--- config.mk ---
export PLATFORM = asap7
export DESIGN_NAME = ssd_scan_ctrl_flat
export DESIGN_NICKNAME = d
export VERILOG_FILES = /design/src/rtl/ssd_scan_ctrl_if.sv /design/src/rtl/ssd_scan_ctrl.sv /design/src/flat_wrapper.sv
export SDC_FILE = /design/constraint.sdc
export NUM_CORES = 1
export LEC_CHECK = 0
export BUFFER_PORTS_ARGS = -buffer_cell BUFx2_ASAP7_75t_R
export CAP_MARGIN = 10
export CORE_MARGIN = 2
export CORE_UTILIZATION = 55
export CORNER = BC
export CTS_BUF_LIST = BUFx4_ASAP7_75t_R BUFx8_ASAP7_75t_R BUFx16f_ASAP7_75t_R
export DETAILED_ROUTE_END_ITERATION = 7
export MAX_ROUTING_LAYER = M5
export PLACE_DENSITY_LB_ADDON = 0.05
export SYNTH_ARGS = -nofsm -noshare
export SYNTH_HDL_FRONTEND = slang
export SYNTH_SLANG_ARGS = --single-unit
--- constraint.sdc ---
# times in ps, capacitances in fF
create_clock -name clk -period 220 [get_ports clk]
set_clock_uncertainty 20 [all_clocks]
set_input_delay 66 -clock clk [delete_from_list [all_inputs] [get_ports clk]]
set_output_delay 66 -clock clk [all_outputs]
set_load 1 [all_outputs]
--- src/rtl/ssd_scan_ctrl_if.sv ---
// CPU write bus and display pins of the seven-segment scan controller.
// The CPU side drives the master modport and the controller uses the slave modport.
interface ssd_scan_ctrl_if;
   logic       n_wr;
   logic [1:0] addr;
   logic [7:0] data_in;
   logic [6:0] seg;
   logic [3:0] dig;

   modport master (output n_wr, addr, data_in, input seg, dig);
   modport slave  (input n_wr, addr, data_in, output seg, dig);
endinterface

--- src/rtl/ssd_scan_ctrl.sv ---
// Multiplexed 4-digit seven-segment scan controller with ghost blanking and PWM dimming.
// Defining SSD_LZB_EN enables leading-zero blanking; without it all four digits are always shown.
module ssd_scan_ctrl #(
   parameter int PRESCALE = 1000
) (
   input  logic            clk,
   input  logic            n_reset,
   ssd_scan_ctrl_if.slave  bus
);
   localparam int PRESC_W = $clog2(PRESCALE);
   localparam logic [PRESC_W-1:0] PRESC_MAX = PRESC_W'(PRESCALE - 1);

   localparam logic [1:0] ST_BLANK = 2'd0;
   localparam logic [1:0] ST_ON    = 2'd1;
   localparam logic [1:0] ST_OFF   = 2'd2;

   logic               n_wr_meta_r;
   logic               n_wr_sync_r;
   logic               n_wr_prev_r;
   logic               wr_s;
   logic [15:0]        value_r;
   logic [3:0]         bright_r;
   logic [15:0]        shadow_value_r;
   logic [3:0]         shadow_bright_r;
   logic [PRESC_W-1:0] presc_r;
   logic               tick_s;
   logic               slot_end_s;
   logic [3:0]         tick_idx_r;
   logic [1:0]         state_r;
   logic [1:0]         state_s;
   logic [1:0]         digit_r;
   logic [1:0]         digit_s;
   logic [3:0]         nibble_s;
   logic               lz_s;
   logic [6:0]         seg_r;
   logic [6:0]         seg_s;
   logic [3:0]         dig_r;
   logic [3:0]         dig_s;

   function automatic logic [6:0] hex_font(input logic [3:0] nib);
      logic [6:0] f;
      case (nib)
         4'h0:    f = 7'h3F;
         4'h1:    f = 7'h06;
         4'h2:    f = 7'h5B;
         4'h3:    f = 7'h4F;
         4'h4:    f = 7'h66;
         4'h5:    f = 7'h6D;
         4'h6:    f = 7'h7D;
         4'h7:    f = 7'h07;
         4'h8:    f = 7'h7F;
         4'h9:    f = 7'h6F;
         4'hA:    f = 7'h77;
         4'hB:    f = 7'h7C;
         4'hC:    f = 7'h39;
         4'hD:    f = 7'h5E;
         4'hE:    f = 7'h79;
         4'hF:    f = 7'h71;
         default: f = 7'h00;
      endcase
      return f;
   endfunction

   // Strobe synchronizer; idles high so reset never fakes a write edge.
   always_ff @(posedge clk or negedge n_reset) begin
      if (!n_reset) begin
         n_wr_meta_r <= 1'b1;
         n_wr_sync_r <= 1'b1;
         n_wr_prev_r <= 1'b1;
      end else begin
         n_wr_meta_r <= bus.n_wr;
         n_wr_sync_r <= n_wr_meta_r;
         n_wr_prev_r <= n_wr_sync_r;
      end
   end

   assign wr_s       = n_wr_sync_r & ~n_wr_prev_r;
   assign tick_s     = (presc_r == PRESC_MAX);
   assign slot_end_s = tick_s && (tick_idx_r == 4'd15);

   // CPU-visible registers, committed on the synchronized rising strobe.
   always_ff @(posedge clk or negedge n_reset) begin
      if (!n_reset) begin
         value_r  <= 16'h0000;
         bright_r <= 4'hF;
      end else if (wr_s) begin
         case (bus.addr)
            2'd0:    value_r[7:0]  <= bus.data_in;
            2'd1:    value_r[15:8] <= bus.data_in;
            2'd2:    bright_r      <= bus.data_in[3:0];
            default: ;
         endcase
      end
   end

   // Next scan state and digit; everything moves only on tick cycles.
   always_comb begin
      state_s = state_r;
      digit_s = digit_r;
      if (slot_end_s) begin
         state_s = ST_BLANK;
         digit_s = digit_r + 2'd1;
      end else if (tick_s) begin
         case (state_r)
            ST_BLANK: state_s = (shadow_bright_r != 4'd0) ? ST_ON : ST_OFF;
            ST_ON:    state_s = (tick_idx_r == shadow_bright_r) ? ST_OFF : ST_ON;
            default:  state_s = ST_OFF;
         endcase
      end else begin
         state_s = state_r;
      end
   end

   // Drive values for the state being entered, so the pins switch with the state.
   always_comb begin
      case (digit_r)
         2'd0:    nibble_s = shadow_value_r[3:0];
         2'd1:    nibble_s = shadow_value_r[7:4];
         2'd2:    nibble_s = shadow_value_r[11:8];
         2'd3:    nibble_s = shadow_value_r[15:12];
         default: nibble_s = 4'h0;
      endcase
`ifdef SSD_LZB_EN
      case (digit_r)
         2'd1:    lz_s = (shadow_value_r[15:4] == 12'h000);
         2'd2:    lz_s = (shadow_value_r[15:8] == 8'h00);
         2'd3:    lz_s = (shadow_value_r[15:12] == 4'h0);
         default: lz_s = 1'b0;
      endcase
`else
      lz_s = 1'b0;
`endif
      if ((state_s == ST_ON) && !lz_s) begin
         dig_s = 4'b0001 << digit_r;
         seg_s = hex_font(nibble_s);
      end else begin
         dig_s = 4'b0000;
         seg_s = 7'h00;
      end
   end

   // Prescaler, slot sequencing, shadow capture at slot start and registered pins.
   always_ff @(posedge clk or negedge n_reset) begin
      if (!n_reset) begin
         presc_r         <= {PRESC_W{1'b0}};
         tick_idx_r      <= 4'd0;
         state_r         <= ST_BLANK;
         digit_r         <= 2'd0;
         shadow_value_r  <= 16'h0000;
         shadow_bright_r <= 4'hF;
         seg_r           <= 7'h00;
         dig_r           <= 4'b0000;
      end else begin
         presc_r <= tick_s ? {PRESC_W{1'b0}} : presc_r + PRESC_W'(1);
         if (tick_s) begin
            tick_idx_r <= tick_idx_r + 4'd1;
         end
         if (slot_end_s) begin
            shadow_value_r  <= value_r;
            shadow_bright_r <= bright_r;
         end
         state_r <= state_s;
         digit_r <= digit_s;
         seg_r   <= seg_s;
         dig_r   <= dig_s;
      end
   end

   assign bus.seg = seg_r;
   assign bus.dig = dig_r;
endmodule

--- src/flat_wrapper.sv ---
// flat-port wrapper written by rule: the top's interface ports become plain ports
module ssd_scan_ctrl_flat 
#(
   parameter int PRESCALE = 1000
)
  (clk, n_reset, bus_n_wr, bus_addr, bus_data_in, bus_seg, bus_dig);
  ssd_scan_ctrl_if bus_i ();
  input  logic clk;
  input  logic n_reset;
  input wire logic [$bits(bus_i.n_wr)-1:0] bus_n_wr;
  input wire logic [$bits(bus_i.addr)-1:0] bus_addr;
  input wire logic [$bits(bus_i.data_in)-1:0] bus_data_in;
  output wire logic [$bits(bus_i.seg)-1:0] bus_seg;
  output wire logic [$bits(bus_i.dig)-1:0] bus_dig;
  assign bus_i.n_wr = bus_n_wr;
  assign bus_i.addr = bus_addr;
  assign bus_i.data_in = bus_data_in;
  assign bus_seg = bus_i.seg;
  assign bus_dig = bus_i.dig;
  ssd_scan_ctrl #(.PRESCALE(PRESCALE)) u_core (.clk(clk), .n_reset(n_reset), .bus(bus_i));
endmodule
Word level (Yosys, flattened, before mapping)
Memory sizes are Yosys's and may differ from the RTL's.
Index checks and enable logic that the tools add are counted.

word-level totals
  register bits = 72
  ROM bits = 112
  input bits = 13
  output and inout bits = 11
  word-level logic and storage cells = 48
  memories kept = 1

memories
  memory           depth  width  rd ports  clocked after memory_dff  write ports  line                 text
  (no name shown)  16     7      1         0                         0            ssd_scan_ctrl.sv:42  case (nib)

cells by class
  add/subtract/negate cells = 3
  equal/unequal tests = 10
  shifts and indexed selects = 1
  mux-type cells = 9
  bitwise logic cells = 2
  reductions and logical operators = 8

operators by type and width
  cell                                             number
  one-hot mux 4 bit (4 select lines)               1
  adder 10 x 1 -> 10 bit, second input constant    1
  == test 10 bit, second input constant            1
  2-to-1 mux 10 bit                                1
  == test 2 x 1 -> 1 bit, second input constant    4
  2-to-1 mux 2 bit                                 4
  2-to-1 mux 7 bit                                 1
  == test 2 bit, second input constant             3
  logical NOT 2 bit                                3
  AND reduction 2 bit                              3
  adder 4 x 1 -> 4 bit, second input constant      1
  == test 4 bit                                    1
  == test 4 bit, second input constant             1
  2-to-1 mux 4 bit                                 1
  one-hot mux 2 bit (2 select lines)               1
  nonzero test 4 bit                               1
  left shift 1 x 2 -> 4 bit, first input constant  1
  adder 2 x 1 -> 2 bit, second input constant      1
  bitwise AND 1 bit                                1
  logical AND 1 bit                                1
  inverter 1 bit                                   1

Longest topological paths before layout
Gate-level depths: netlist (run 1).

  depth in word-level cells = 7
  depth in mapped cells = 7
  gate-level depth less buffers = 5

Worst setup path before layout (run 1)
OpenSTA, ideal clock, no wires.

  path type = flip-flop to flip-flop
  start point = reg u_core.presc_r[0]
  end point = reg u_core.seg_r[6], in the netlist u_core.bus.seg[6]
  library setup time = 14.9 ps
  arrival = 215.8 ps
  data required time = 185.1 ps
  path slack = -30.7 ps
  stages on the path, launching flop included = 8
  buffers on the path = 2
  clock period less this slack = 250.7 ps
  path through = DFFASRHQNx1 OR3x2 OR5x1 BUFx6f NAND2x2 AND4x2 BUFx6f AND4x2

on the way
  cells in the longest elaborated chain, start to end = 5
  elaborated cells between the ends (all ways) = 6
  those cells by class = eq/ne (2); mux (3); reduce/logical (1)

ends and longest elaborated chain
  what                                                   line                                       text
  start, declared                                        ssd_scan_ctrl.sv:25                        logic [PRESC_W-1:0] presc_r;
  start signal, assigned                                 ssd_scan_ctrl.sv:145                       presc_r <= {PRESC_W{1'b0}};
  start signal, assigned                                 ssd_scan_ctrl.sv:154                       presc_r <= tick_s ? {PRESC_W{1'b0}} : presc_r + PRESC_W'(1);
  == test 10 bit *                                       ssd_scan_ctrl.sv:78                        assign tick_s = (presc_r == PRESC_MAX);
  2-to-1 mux 2 bit or logical AND 1 bit (tied branches)  ssd_scan_ctrl.sv:103, ssd_scan_ctrl.sv:79
  2-to-1 mux 2 bit *                                     ssd_scan_ctrl.sv:100                       if (slot_end_s) begin
  == test 2 x 1 -> 1 bit *                               ssd_scan_ctrl.sv:133                       if ((state_s == ST_ON) && !lz_s) begin
  2-to-1 mux 7 bit *                                     ssd_scan_ctrl.sv:133
  net u_core.seg_s[6]                                    ssd_scan_ctrl.sv:36                        logic [6:0] seg_s;
  end signal, assigned                                   ssd_scan_ctrl.sv:164                       seg_r <= seg_s;
  end, declared                                          ssd_scan_ctrl.sv:35                        logic [6:0] seg_r;

Mark *: on every way through the listed nets, which the timed path passes. The rest lies on a longest branch.
A chain may end at the register's enable or synchronous reset.

Worst setup path after layout (run 1)
  start point = reg u_core.presc_r[6]
  end point = reg u_core.digit_r[1]

on the way
  cells in the longest elaborated chain, start to end = 2

ends and longest elaborated chain
  what                  line                  text
  == test 10 bit        ssd_scan_ctrl.sv:78
  logical AND 1 bit     ssd_scan_ctrl.sv:79   assign slot_end_s = tick_s && (tick_idx_r == 4'd15);
  end signal, assigned  ssd_scan_ctrl.sv:163  digit_r <= digit_s;
  end, declared         ssd_scan_ctrl.sv:31   logic [1:0] digit_r;

No other way between the ends.

==> impl_metrics.env, run 1 <==
export IMPL_worstSkewPairLatency_ps=46
export IMPL_seqPwrFrac_pct=49.0
export IMPL_hpwlAfterDp_um=593
export IMPL_start_util_pct=57.5
export IMPL_fin_crit_ps=235
export IMPL_synth_compound_area_share_pct=14.6
export IMPL_place_area_um2=60.2
export IMPL_synth_simple_gate_area_share_pct=21.3
export IMPL_drc=0
export IMPL_violations="negative setup slack"
export IMPL_wl_m3_um=419
export IMPL_cp_max_fo=6
export IMPL_yosysSeqAreaShare_pct=54.7
export IMPL_rrSetupSlack_ps=-15
export IMPL_place_ws_ps=-22.7
export IMPL_dieArea_um2=183
export IMPL_ant_nets=0
export IMPL_gp_congestion=0.609
export IMPL_powerDensity_nw_per_um2=12700
export IMPL_tns_ps=-335
export IMPL_cts_buffers=9
export IMPL_drive_gt1_share_pct=41.5
export IMPL_power_leakage_nw=37.4
export IMPL_arrival_ps=247
export IMPL_vias=3170
export IMPL_r2r_end="u_core.digit_r[1]"
export IMPL_final_seq_area_um2=27.3
export IMPL_synth_xor_area_share_pct=4.50
export IMPL_switching_share_pct=29.6
export IMPL_grt_setup_unrepaired="true"
export IMPL_fin_nets=459
export IMPL_slew_headroom_pct=81.0
export IMPL_min_from="bus_n_wr"
export IMPL_synth_fa_ha_area_share_pct=0.263
export IMPL_port_buffers=23
export IMPL_ys_top_cells_by_area="DFFASRHQNx1 55%, NAND2x1 5.6%, AOI21x1 4.9%"
export IMPL_ctsLongestPathBuffers=2
export IMPL_finalHoldViolCount=0
export IMPL_cts_tree="built"
export IMPL_syn_area_per_cell_um2=0.165
export IMPL_h_tree_depth=3
export IMPL_drv_slew=0
export IMPL_final_fill_count=447
export IMPL_clk_pin_slew_worst_paths_ps=18
export IMPL_grt_max_degree=25
export IMPL_endpoint="u_core.digit_r[1]"
export IMPL_wirelength_um=837
export IMPL_outcome="finished, violations left"
export IMPL_grt_pass1_wl_um=1410
export IMPL_setup_viol=35
export IMPL_synthArstFlopShare_pct=100
export IMPL_drv_cap=0
export IMPL_p_comb_share_pct=10.8
export IMPL_syn_inst=302
export IMPL_worst_ir_drop_vdd_uv=4860
export IMPL_fin_crit_sh_pct=107
export IMPL_p_int_mw=0.565
export IMPL_switchingPower_mw=0.238
export IMPL_drtPass1Iterations=4
export IMPL_areaGrowthSynthToFinish_pct=26.6
export IMPL_required_ps=232
export IMPL_grt_pass1_vias=3021
export IMPL_fp_dieH_um=13.5
export IMPL_routedWlPerCell_um=1.61
export IMPL_m4_length_um=77
export IMPL_worst_pin_slew_ps=60.7
export IMPL_synth_top_area_share_pct=54.7
export IMPL_wl_m2_um=324
export IMPL_io_pins=24
export IMPL_setup_worst_path_start="u_core.presc_r[6]"
export IMPL_clock_sinks=72
export IMPL_synth_area_um2=49.9
export IMPL_avgViaCountPerCell=6.11
export IMPL_grt_remaining_overflow=0
export IMPL_drt_iter0_drc=96
export IMPL_final_area_um2=63.2
export IMPL_cts_root_buf="BUFx4"
export IMPL_pwr_share_clk_pct=40.2
export IMPL_row_count=34
export IMPL_dominantRegCellSynth="DFFASRHQNx1"
export IMPL_synth_most_common_cell="DFFASRHQNx1"
export IMPL_ys_warn_count=1
export IMPL_multiInputGateArea_um2=21.4
export IMPL_antenna_cells=0
export IMPL_holdCritPathClass="primary input to register"
export IMPL_critPathLaunchType="register"
export IMPL_crit_type="register to register"
export IMPL_synth_comb_area_leader="simple AND/OR/NAND/NOR gates"
export IMPL_yosys_area_top_type="DFFASRHQNx1"
export IMPL_grt_usage_pct=7.63
export IMPL_endpoint_kind="register"
export IMPL_coreArea_um2=86.8
export IMPL_crit_reg2reg_launch="u_core.presc_r[6]"
export IMPL_synth_cell_type_count=34
export IMPL_setup_ws_ps=-14.9
export IMPL_yosys_top_cells_count="72 x DFFASRHQNx1, 32 x NAND2x1, 27 x AND2x2"
export IMPL_synth_seq_cells=72
export IMPL_fp_dieW_um=13.5
export IMPL_reg2reg_depth=7
export IMPL_fmax_mhz=4260
## power by group through the flow
| stage | clock network [mW] | logic [mW] | registers [mW] |
|---|---|---|---|
| after global placement | 0 | 0.0838 | 0.403 |
| after CTS | 0.324 | 0.0865 | 0.393 |
| after floorplan | 0 | 0.0642 | 0.398 |
| after detailed placement | 0 | 0.0854 | 0.402 |
| final | 0.322 | 0.0867 | 0.393 |
| after global routing | 0.339 | 0.0919 | 0.395 |
## flip-flops by register name (all words and copies together) (netlist names), 4 cells and up
signal / flops
u_core.tick_idx_r: 4
u_core.value_r: 16
u_core.presc_r: 10
u_core.shadow_value_r: 16
u_core.bright_r: 4
u_core.bus.dig: 4
u_core.shadow_bright_r: 4
u_core.bus.seg: 7
## worst max-delay path: stages (launching register included)
cell	delay, ps
DFFASRHQNx1	45
OR3x1	24
OR5x1	35
BUFx6f	16
OR3x2	32
BUFx3	18
NOR2x1	8
XNOR2x2	21
## through the flow
stage / instances / util [%] / power, mW / hold WS [ps]
floorplan: 373 / - / 0.463 / 10.8
global placement: 489 / 69.4 / 0.487 / 11.9
detailed placement: 489 / 69.4 / 0.488 / 13.6
CTS: 515 / 72.5 / 0.804 / 8.08
global route: 519 / 72.9 / 0.825 / 6.85
finish: 519 / 72.9 / 0.802 / 8.47
## area by class of cell
type,count,area share (%)
clock inverters,3,0.323
clock buffers,13,2.21
flip-flops and latches,72,43.2
tie cells,72,4.98
repair buffers,76,10.6
well taps,68,3.14
inverters,24,1.66
multi-input cells,191,33.9
## worst min-delay path by stage
stage          cells after the start  slack [ps]            endpoint
2_1_floorplan                      1          11  u_core.n_wr_sync_r
6_report                           2           8  u_core.n_wr_meta_r
3_3_place_gp                       1          12  u_core.n_wr_sync_r
4_1_cts                            2           8  u_core.n_wr_meta_r
5_1_grt                            2           7  u_core.n_wr_meta_r
3_5_place_dp                       1          14  u_core.n_wr_sync_r
## repair_timing
item / CTS / global route
pin swaps: 7 / 5
hold buffers: 2 / 0
hold endpoints to repair: 2 / 0
setup endpoints to repair: 36 / 36
resized for setup: 5 / 0
setup buffers: 6 / 4
cloned: 2 / 0
## cell families (layout without fill, tap and decap cells)
logic type	count (synthesis)	in the layout
simple gates	112	113
flops	72	72
compound gates	63	63
buf+inv	39	116
xor+xnor	14	14
fa+ha+maj	1	1
other cells	1	72
## layout by cell type (no fill, tap or decap), types with 2 or more instances in the layout
master / n
AO211x2: 2
XOR2x2: 11
BUFx3: 44
BUFx4: 12
OA21x2: 22
INVx2: 2
XNOR2x2: 3
BUFx2: 25
DFFASRHQNx1: 72
TIEHIx1: 72
OR5x1: 2
AND4x2: 4
NAND2x1: 32
OR3x2: 2
OAI21x1: 3
AOI21x1: 21
AND2x2: 10
OR3x1: 6
OR4x1: 13
INVx1: 24
BUFx6f: 7
OR2x2: 6
AND2x4: 17
AND3x1: 8
OA211x2: 12
NOR2x1: 6
## layer usage
| layer | track usage [%] | part of all wire [%] |
|---|---|---|
| M4 | 2.12 | 9.2 |
| M5 | 1.81 | 1.8 |
| M6 | - | 0 |
| M7 | - | 0 |
| M3 | 11.0 | 50 |
| M2 | 13.8 | 39 |
(Power assumes the default switching activity.)
==> run 2: changes to the inputs <==
--- a/config.mk
+++ b/config.mk
@@ -14,6 +14,7 @@
 export DETAILED_ROUTE_END_ITERATION = 7
 export MAX_ROUTING_LAYER = M5
 export PLACE_DENSITY_LB_ADDON = 0.05
+export RECOVER_POWER = 50
 export SYNTH_ARGS = -nofsm -noshare
 export SYNTH_HDL_FRONTEND = slang
 export SYNTH_SLANG_ARGS = --single-unit
==> run 2 against run 1 <==
The run still ends with negative setup slack unresolved. Sequential cell count stayed put. Sequential share of layout area hardly changed. Via count is 0.16% lower. Total power hardly changed. Register-to-register slack hardly changed. Core utilization is 0.067 points lower. Maximum frequency hardly changed. Critical path depth stayed put. Sequential power hardly changed. Routed wire length is 0.60% lower. Final area hardly changed. Highest routed layer unchanged.
==> impl_metrics.env, run 2 (same netlist as run 1, synthesis figures left out) <==
export IMPL_hpwlAfterDp_um=593
export IMPL_arrival_ps=247
export IMPL_outcome="finished, violations left"
export IMPL_fin_util_pct=72.8
export IMPL_crit_reg2reg_launch="u_core.presc_r[6]"
export IMPL_powerDensity_nw_per_um2=12700
export IMPL_antenna_cells=0
export IMPL_r2r_end="u_core.digit_r[1]"
export IMPL_fin_crit_ps=235
export IMPL_worst_ir_drop_vdd_uv=4860
export IMPL_drc=0
export IMPL_gp_congestion=0.609
export IMPL_cts_root_buf="BUFx4"
export IMPL_fp_dieH_um=13.5
export IMPL_drt_iter0_drc=103
export IMPL_grt_max_degree=25
export IMPL_io_pins=24
export IMPL_areaGrowthSynthToFinish_pct=26.5
export IMPL_grt_remaining_overflow=0
export IMPL_ctsLongestPathBuffers=2
export IMPL_required_ps=232
export IMPL_min_from="bus_n_wr"
export IMPL_drv_cap=0
export IMPL_holdPathStages=2
export IMPL_rrSetupSlack_ps=-15
export IMPL_clk_pin_slew_worst_paths_ps=18
export IMPL_drtPass1Iterations=4
export IMPL_cp_max_fo=6
export IMPL_fin_nets=459
export IMPL_setup_viol=35
export IMPL_dieArea_um2=183
export IMPL_holdCritPathClass="primary input to register"
export IMPL_cp_top_family="simple AND/OR/NAND/NOR gates"
export IMPL_slowest_delay_ps=45
export IMPL_grt_pass1_wl_um=1410
export IMPL_fmax_mhz=4260
export IMPL_avgViaCountPerCell=6.10
export IMPL_finalHoldViolCount=0
export IMPL_largestRegisters="u_core.shadow_value_r (16), u_core.value_r (16), u_core.presc_r (10)"
export IMPL_crit_type="register to register"
export IMPL_routedWlPerCell_um=1.60
export IMPL_fp_dieW_um=13.5
export IMPL_worstSkewPairLatency_ps=47
export IMPL_start_util_pct=57.5
export IMPL_drive_gt1_share_pct=41.5
export IMPL_final_cell_mix="72 x DFFASRHQNx1, 72 x TIEHIx1, 40 x BUFx3"
export IMPL_fin_crit_sh_pct=107
export IMPL_slew_headroom_pct=74.3
export IMPL_cts_tree="built"
export IMPL_fin_hold_ws_ps=8.26
export IMPL_clock_sinks=72
export IMPL_port_buffers=23
export IMPL_path_cells="OR3x1 -> OR5x1 -> BUFx6f -> OR3x2 -> BUFx3 -> NOR2x1 -> XNOR2x2"
export IMPL_place_area_um2=60.2
export IMPL_worst_pin_slew_ps=82.3
export IMPL_grt_setup_unrepaired="true"
export IMPL_cts_buffers=9
export IMPL_drv_slew=0
export IMPL_ant_nets=0
export IMPL_grt_pass1_vias=3021
export IMPL_min_to="u_core.n_wr_meta_r"
export IMPL_row_count=34
export IMPL_path_buf_inv=2
export IMPL_setup_ws_ps=-15.0
export IMPL_final_area_um2=63.2
export IMPL_vias=3165
export IMPL_final_fill_count=451
export IMPL_violations="negative setup slack"
export IMPL_grt_usage_pct=7.63
export IMPL_endpoint_kind="register"
export IMPL_coreArea_um2=86.8
export IMPL_p_total_mw=0.801
export IMPL_wirelength_um=832
export IMPL_critPathLaunchType="register"
export IMPL_power_leakage_nw=37.3
export IMPL_reg2reg_depth=7
export IMPL_slowest_stage="DFFASRHQNx1"
export IMPL_h_tree_depth=3
==> run 2: how the worst max path moves through the flow <==
stage                 startpoint                        to  slack, ps  depth (start not counted)
2_1_floorplan  u_core.presc_r[0]         u_core.bus.seg[6]        -31                          7
3_3_place_gp   u_core.presc_r[2]  u_core.shadow_value_r[1]        -20                          7
3_5_place_dp   u_core.presc_r[2]  u_core.shadow_value_r[1]        -23                          7
4_1_cts        u_core.presc_r[6]         u_core.digit_r[1]        -14                          7
5_1_grt        u_core.presc_r[6]         u_core.digit_r[1]        -20                          7
6_report       u_core.presc_r[6]         u_core.digit_r[1]        -15                          7
==> run 2: layout make-up <==
type	instances	area (um^2)	area share, %
Tap cell	68	1.98	3.14
Tie cell	72	3.15	4.99
Inverter	24	1.05	1.66
Timing Repair Buffer	76	6.63	10.5
Clock inverter	3	0.204	0.323
Clock buffer	13	1.40	2.22
Multi-Input combinational cell	191	21.4	34.0
Sequential cell	72	27.3	43.2
==> run 2: stage by stage <==
| step | TNS, ps | setup WS, ps | std cells |
|---|---|---|---|
| floorplan | -579 | -30.7 | 373 |
| global placement | -519 | -19.6 | 489 |
| detailed placement | -623 | -22.7 | 489 |
| CTS | -297 | -13.8 | 515 |
| global route | -518 | -19.8 | 519 |
| finish | -338 | -15.0 | 519 |
==> run 2: what timing repair did <==
item / in CTS / in global routing
setup endpoints to repair: 36 / 36
pin swaps: 7 / 5
hold buffers: 2 / 0
gates cloned: 2 / 0
gates resized for setup: 5 / 0
hold endpoints to repair: 2 / 0
setup buffers: 6 / 4
==> run 2: per-layer routing <==
| layer | track usage, % | up-vias | routed length, um |
|---|---|---|---|
| M3 | 11.0 | 135 | 415 |
| M1 | - | 1232 | - |
| M4 | 2.12 | 13 | 74 |
| M6 | - | 0 | 0 |
| M5 | 1.81 | 0 | 16 |
| M7 | - | - | 0 |
| M2 | 13.8 | 1785 | 325 |
==> run 2: report_power, final <==
group          internal (mW)  switching [mW]  total (mW)  leakage, nW
registers              0.365          0.0275       0.393         7.81
clock network          0.155           0.167       0.323         1.20
logic                 0.0431          0.0428      0.0859         28.3
==> run 2: worst reg2reg max path: stages (launching register included) <==
cell	delay [ps]
DFFASRHQNx1	45
OR3x1	25
OR5x1	35
BUFx6f	16
OR3x2	32
BUFx3	19
NOR2x1	8
XNOR2x2	21
==> run 3: changes to the inputs <==
--- a/config.mk
+++ b/config.mk
@@ -13,7 +13,7 @@
 export CTS_BUF_LIST = BUFx4_ASAP7_75t_R BUFx8_ASAP7_75t_R BUFx16f_ASAP7_75t_R
 export DETAILED_ROUTE_END_ITERATION = 7
 export MAX_ROUTING_LAYER = M5
-export PLACE_DENSITY_LB_ADDON = 0.05
+export PLACE_DENSITY = 0.74
 export RECOVER_POWER = 50
 export SYNTH_ARGS = -nofsm -noshare
 export SYNTH_HDL_FRONTEND = slang
==> run 3 against run 2 <==
The flow still finishes with violations (negative setup slack). Worst setup slack got worse by 3.7 ps. Sequential power barely moved. Total power fell by 2.4%. Routed wire length fell by 1.1%. Via count fell by 0.38%. Largest power group unchanged. Core utilization fell by 0.55 points. Global-route usage fell by 0.18 points. First-iteration DRC count fell by 4.9%. Critical path depth fell by 1. Final area fell by 0.76%.
==> impl_metrics.env, run 3 (same netlist as run 1, synthesis figures left out) <==
export IMPL_outcome="finished, violations left"
export IMPL_violations="negative setup slack"
export IMPL_io_pins=24
export IMPL_setup_viol=36
export IMPL_fin_crit_sh_pct=108
export IMPL_holdCritPathClass="primary input to asynchronous set/reset pin"
export IMPL_fp_dieW_um=13.5
export IMPL_grt_max_degree=52
export IMPL_setup_ws_ps=-18.7
export IMPL_dieArea_um2=183
export IMPL_drc=0
export IMPL_worst_ir_drop_vdd_uv=4070
export IMPL_cts_root_buf="BUFx4"
export IMPL_final_area_um2=62.7
export IMPL_clock_sinks=72
export IMPL_fp_dieH_um=13.5
export IMPL_cts_tree="built"
export IMPL_worstSkewPairLatency_ps=47
export IMPL_final_cell_mix="72 x DFFASRHQNx1, 72 x TIEHIx1, 32 x NAND2x1, 32 x BUFx3, 28 x BUFx2"
export IMPL_ctsLongestPathBuffers=2
export IMPL_hpwlAfterDp_um=591
export IMPL_row_count=34
export IMPL_drv_cap=0
export IMPL_fin_util_pct=72.3
export IMPL_power_leakage_nw=36.8
export IMPL_grt_setup_unrepaired="true"
export IMPL_slew_headroom_pct=45.8
export IMPL_coreArea_um2=86.8
export IMPL_routedWlPerCell_um=1.61
export IMPL_grt_pass1_wl_um=1370
export IMPL_crit_type="register to register"
export IMPL_clk_pin_slew_worst_paths_ps=18
export IMPL_ant_nets=0
export IMPL_fmax_mhz=4190
export IMPL_drtPass1Iterations=4
export IMPL_cp_max_fo=6
export IMPL_grt_pass1_vias=2989
export IMPL_endpoint_kind="register"
export IMPL_cts_buffers=9
export IMPL_drt_iter0_drc=98
export IMPL_drv_slew=0
export IMPL_h_tree_depth=3
export IMPL_avgViaCountPerCell=6.17
export IMPL_gp_congestion=0.630
export IMPL_critPathLaunchType="register"
export IMPL_arrival_ps=252
export IMPL_finalHoldViolCount=0
export IMPL_port_buffers=23
export IMPL_fin_nets=451
export IMPL_place_area_um2=60.2
export IMPL_start_util_pct=57.5
export IMPL_vias=3153
export IMPL_areaGrowthSynthToFinish_pct=25.6
export IMPL_p_total_mw=0.783
export IMPL_largestRegisters="u_core.shadow_value_r (16), u_core.value_r (16), u_core.presc_r (10)"
export IMPL_worst_pin_slew_ps=173
export IMPL_required_ps=233
export IMPL_grt_usage_pct=7.45
export IMPL_powerDensity_nw_per_um2=12500
export IMPL_grt_remaining_overflow=0
export IMPL_drive_gt1_share_pct=40.9
export IMPL_antenna_cells=0
export IMPL_fin_crit_ps=239
export IMPL_wirelength_um=823
[run 3: worst paths after layout]
path	from	to	slack [ps]	cells past startpoint
max	u_core.presc_r[2]	u_core.digit_r[1]	-19	6
min	n_reset	u_core.value_r[9]	6	1
max reg2reg	u_core.presc_r[2]	u_core.digit_r[1]	-19	6
min reg2reg	u_core.n_wr_meta_r	u_core.n_wr_sync_r	13	1
max in group asynchronous	n_reset	u_core.presc_r[1]	68	2
min in group clk	bus_n_wr	u_core.n_wr_meta_r	8	2
[run 3: timing repair]
action                                  in CTS  in global routing
gates resized for setup                      7                  8
hold buffers                                 1                  0
endpoints found under the setup margin      36                 37
hold endpoints to repair                     1                  0
cloned                                       2                  2
setup buffers                                2                  3
pin swaps                                    7                  1
[run 3: routing by layer]
metal	track usage [%]	routed length [um]	vias up
M1	-	-	1216
M2	12.9	324	1774
M3	11.2	409	147
M4	2.14	74	16
M5	1.81	15	0
M6	-	0	0
M7	-	0	-
[run 3: final cells by class]
| cell class | instances | area, um^2 |
|---|---|---|
| inverter | 24 | 1.05 |
| clock inverter | 6 | 0.408 |
| tap | 68 | 1.98 |
| tie | 72 | 3.15 |
| timing repair buffer | 68 | 6.07 |
| multi-input combinational | 191 | 21.6 |
| sequential | 72 | 27.3 |
| clock buffer | 10 | 1.09 |
| fill | 477 | 24.1 |
[run 3: worst max-delay path, cell delays in order, from the launching register on]
cell	delay [ps]
DFFASRHQNx1	45
OR3x2	27
OR5x2	48
OR3x2	36
BUFx3	19
NOR2x1	8
XNOR2x2	21
[run 3: metrics by stage]
stage          cells  setup TNS (ps)  worst slack, ps  hold slack, ps
2_1_floorplan    373            -579            -30.7            10.8
3_3_place_gp     485            -313            -14.7            11.9
3_5_place_dp     485            -405            -18.2            12.3
4_1_cts          506            -432            -17.1            7.55
5_1_grt          511            -654            -23.3            4.92
6_report         511            -481            -18.7            6.15
[run 3: where the power goes]
part / switching [mW] / internal, mW
combinational: 0.0427 / 0.0422
sequential: 0.0271 / 0.365
clock: 0.175 / 0.130
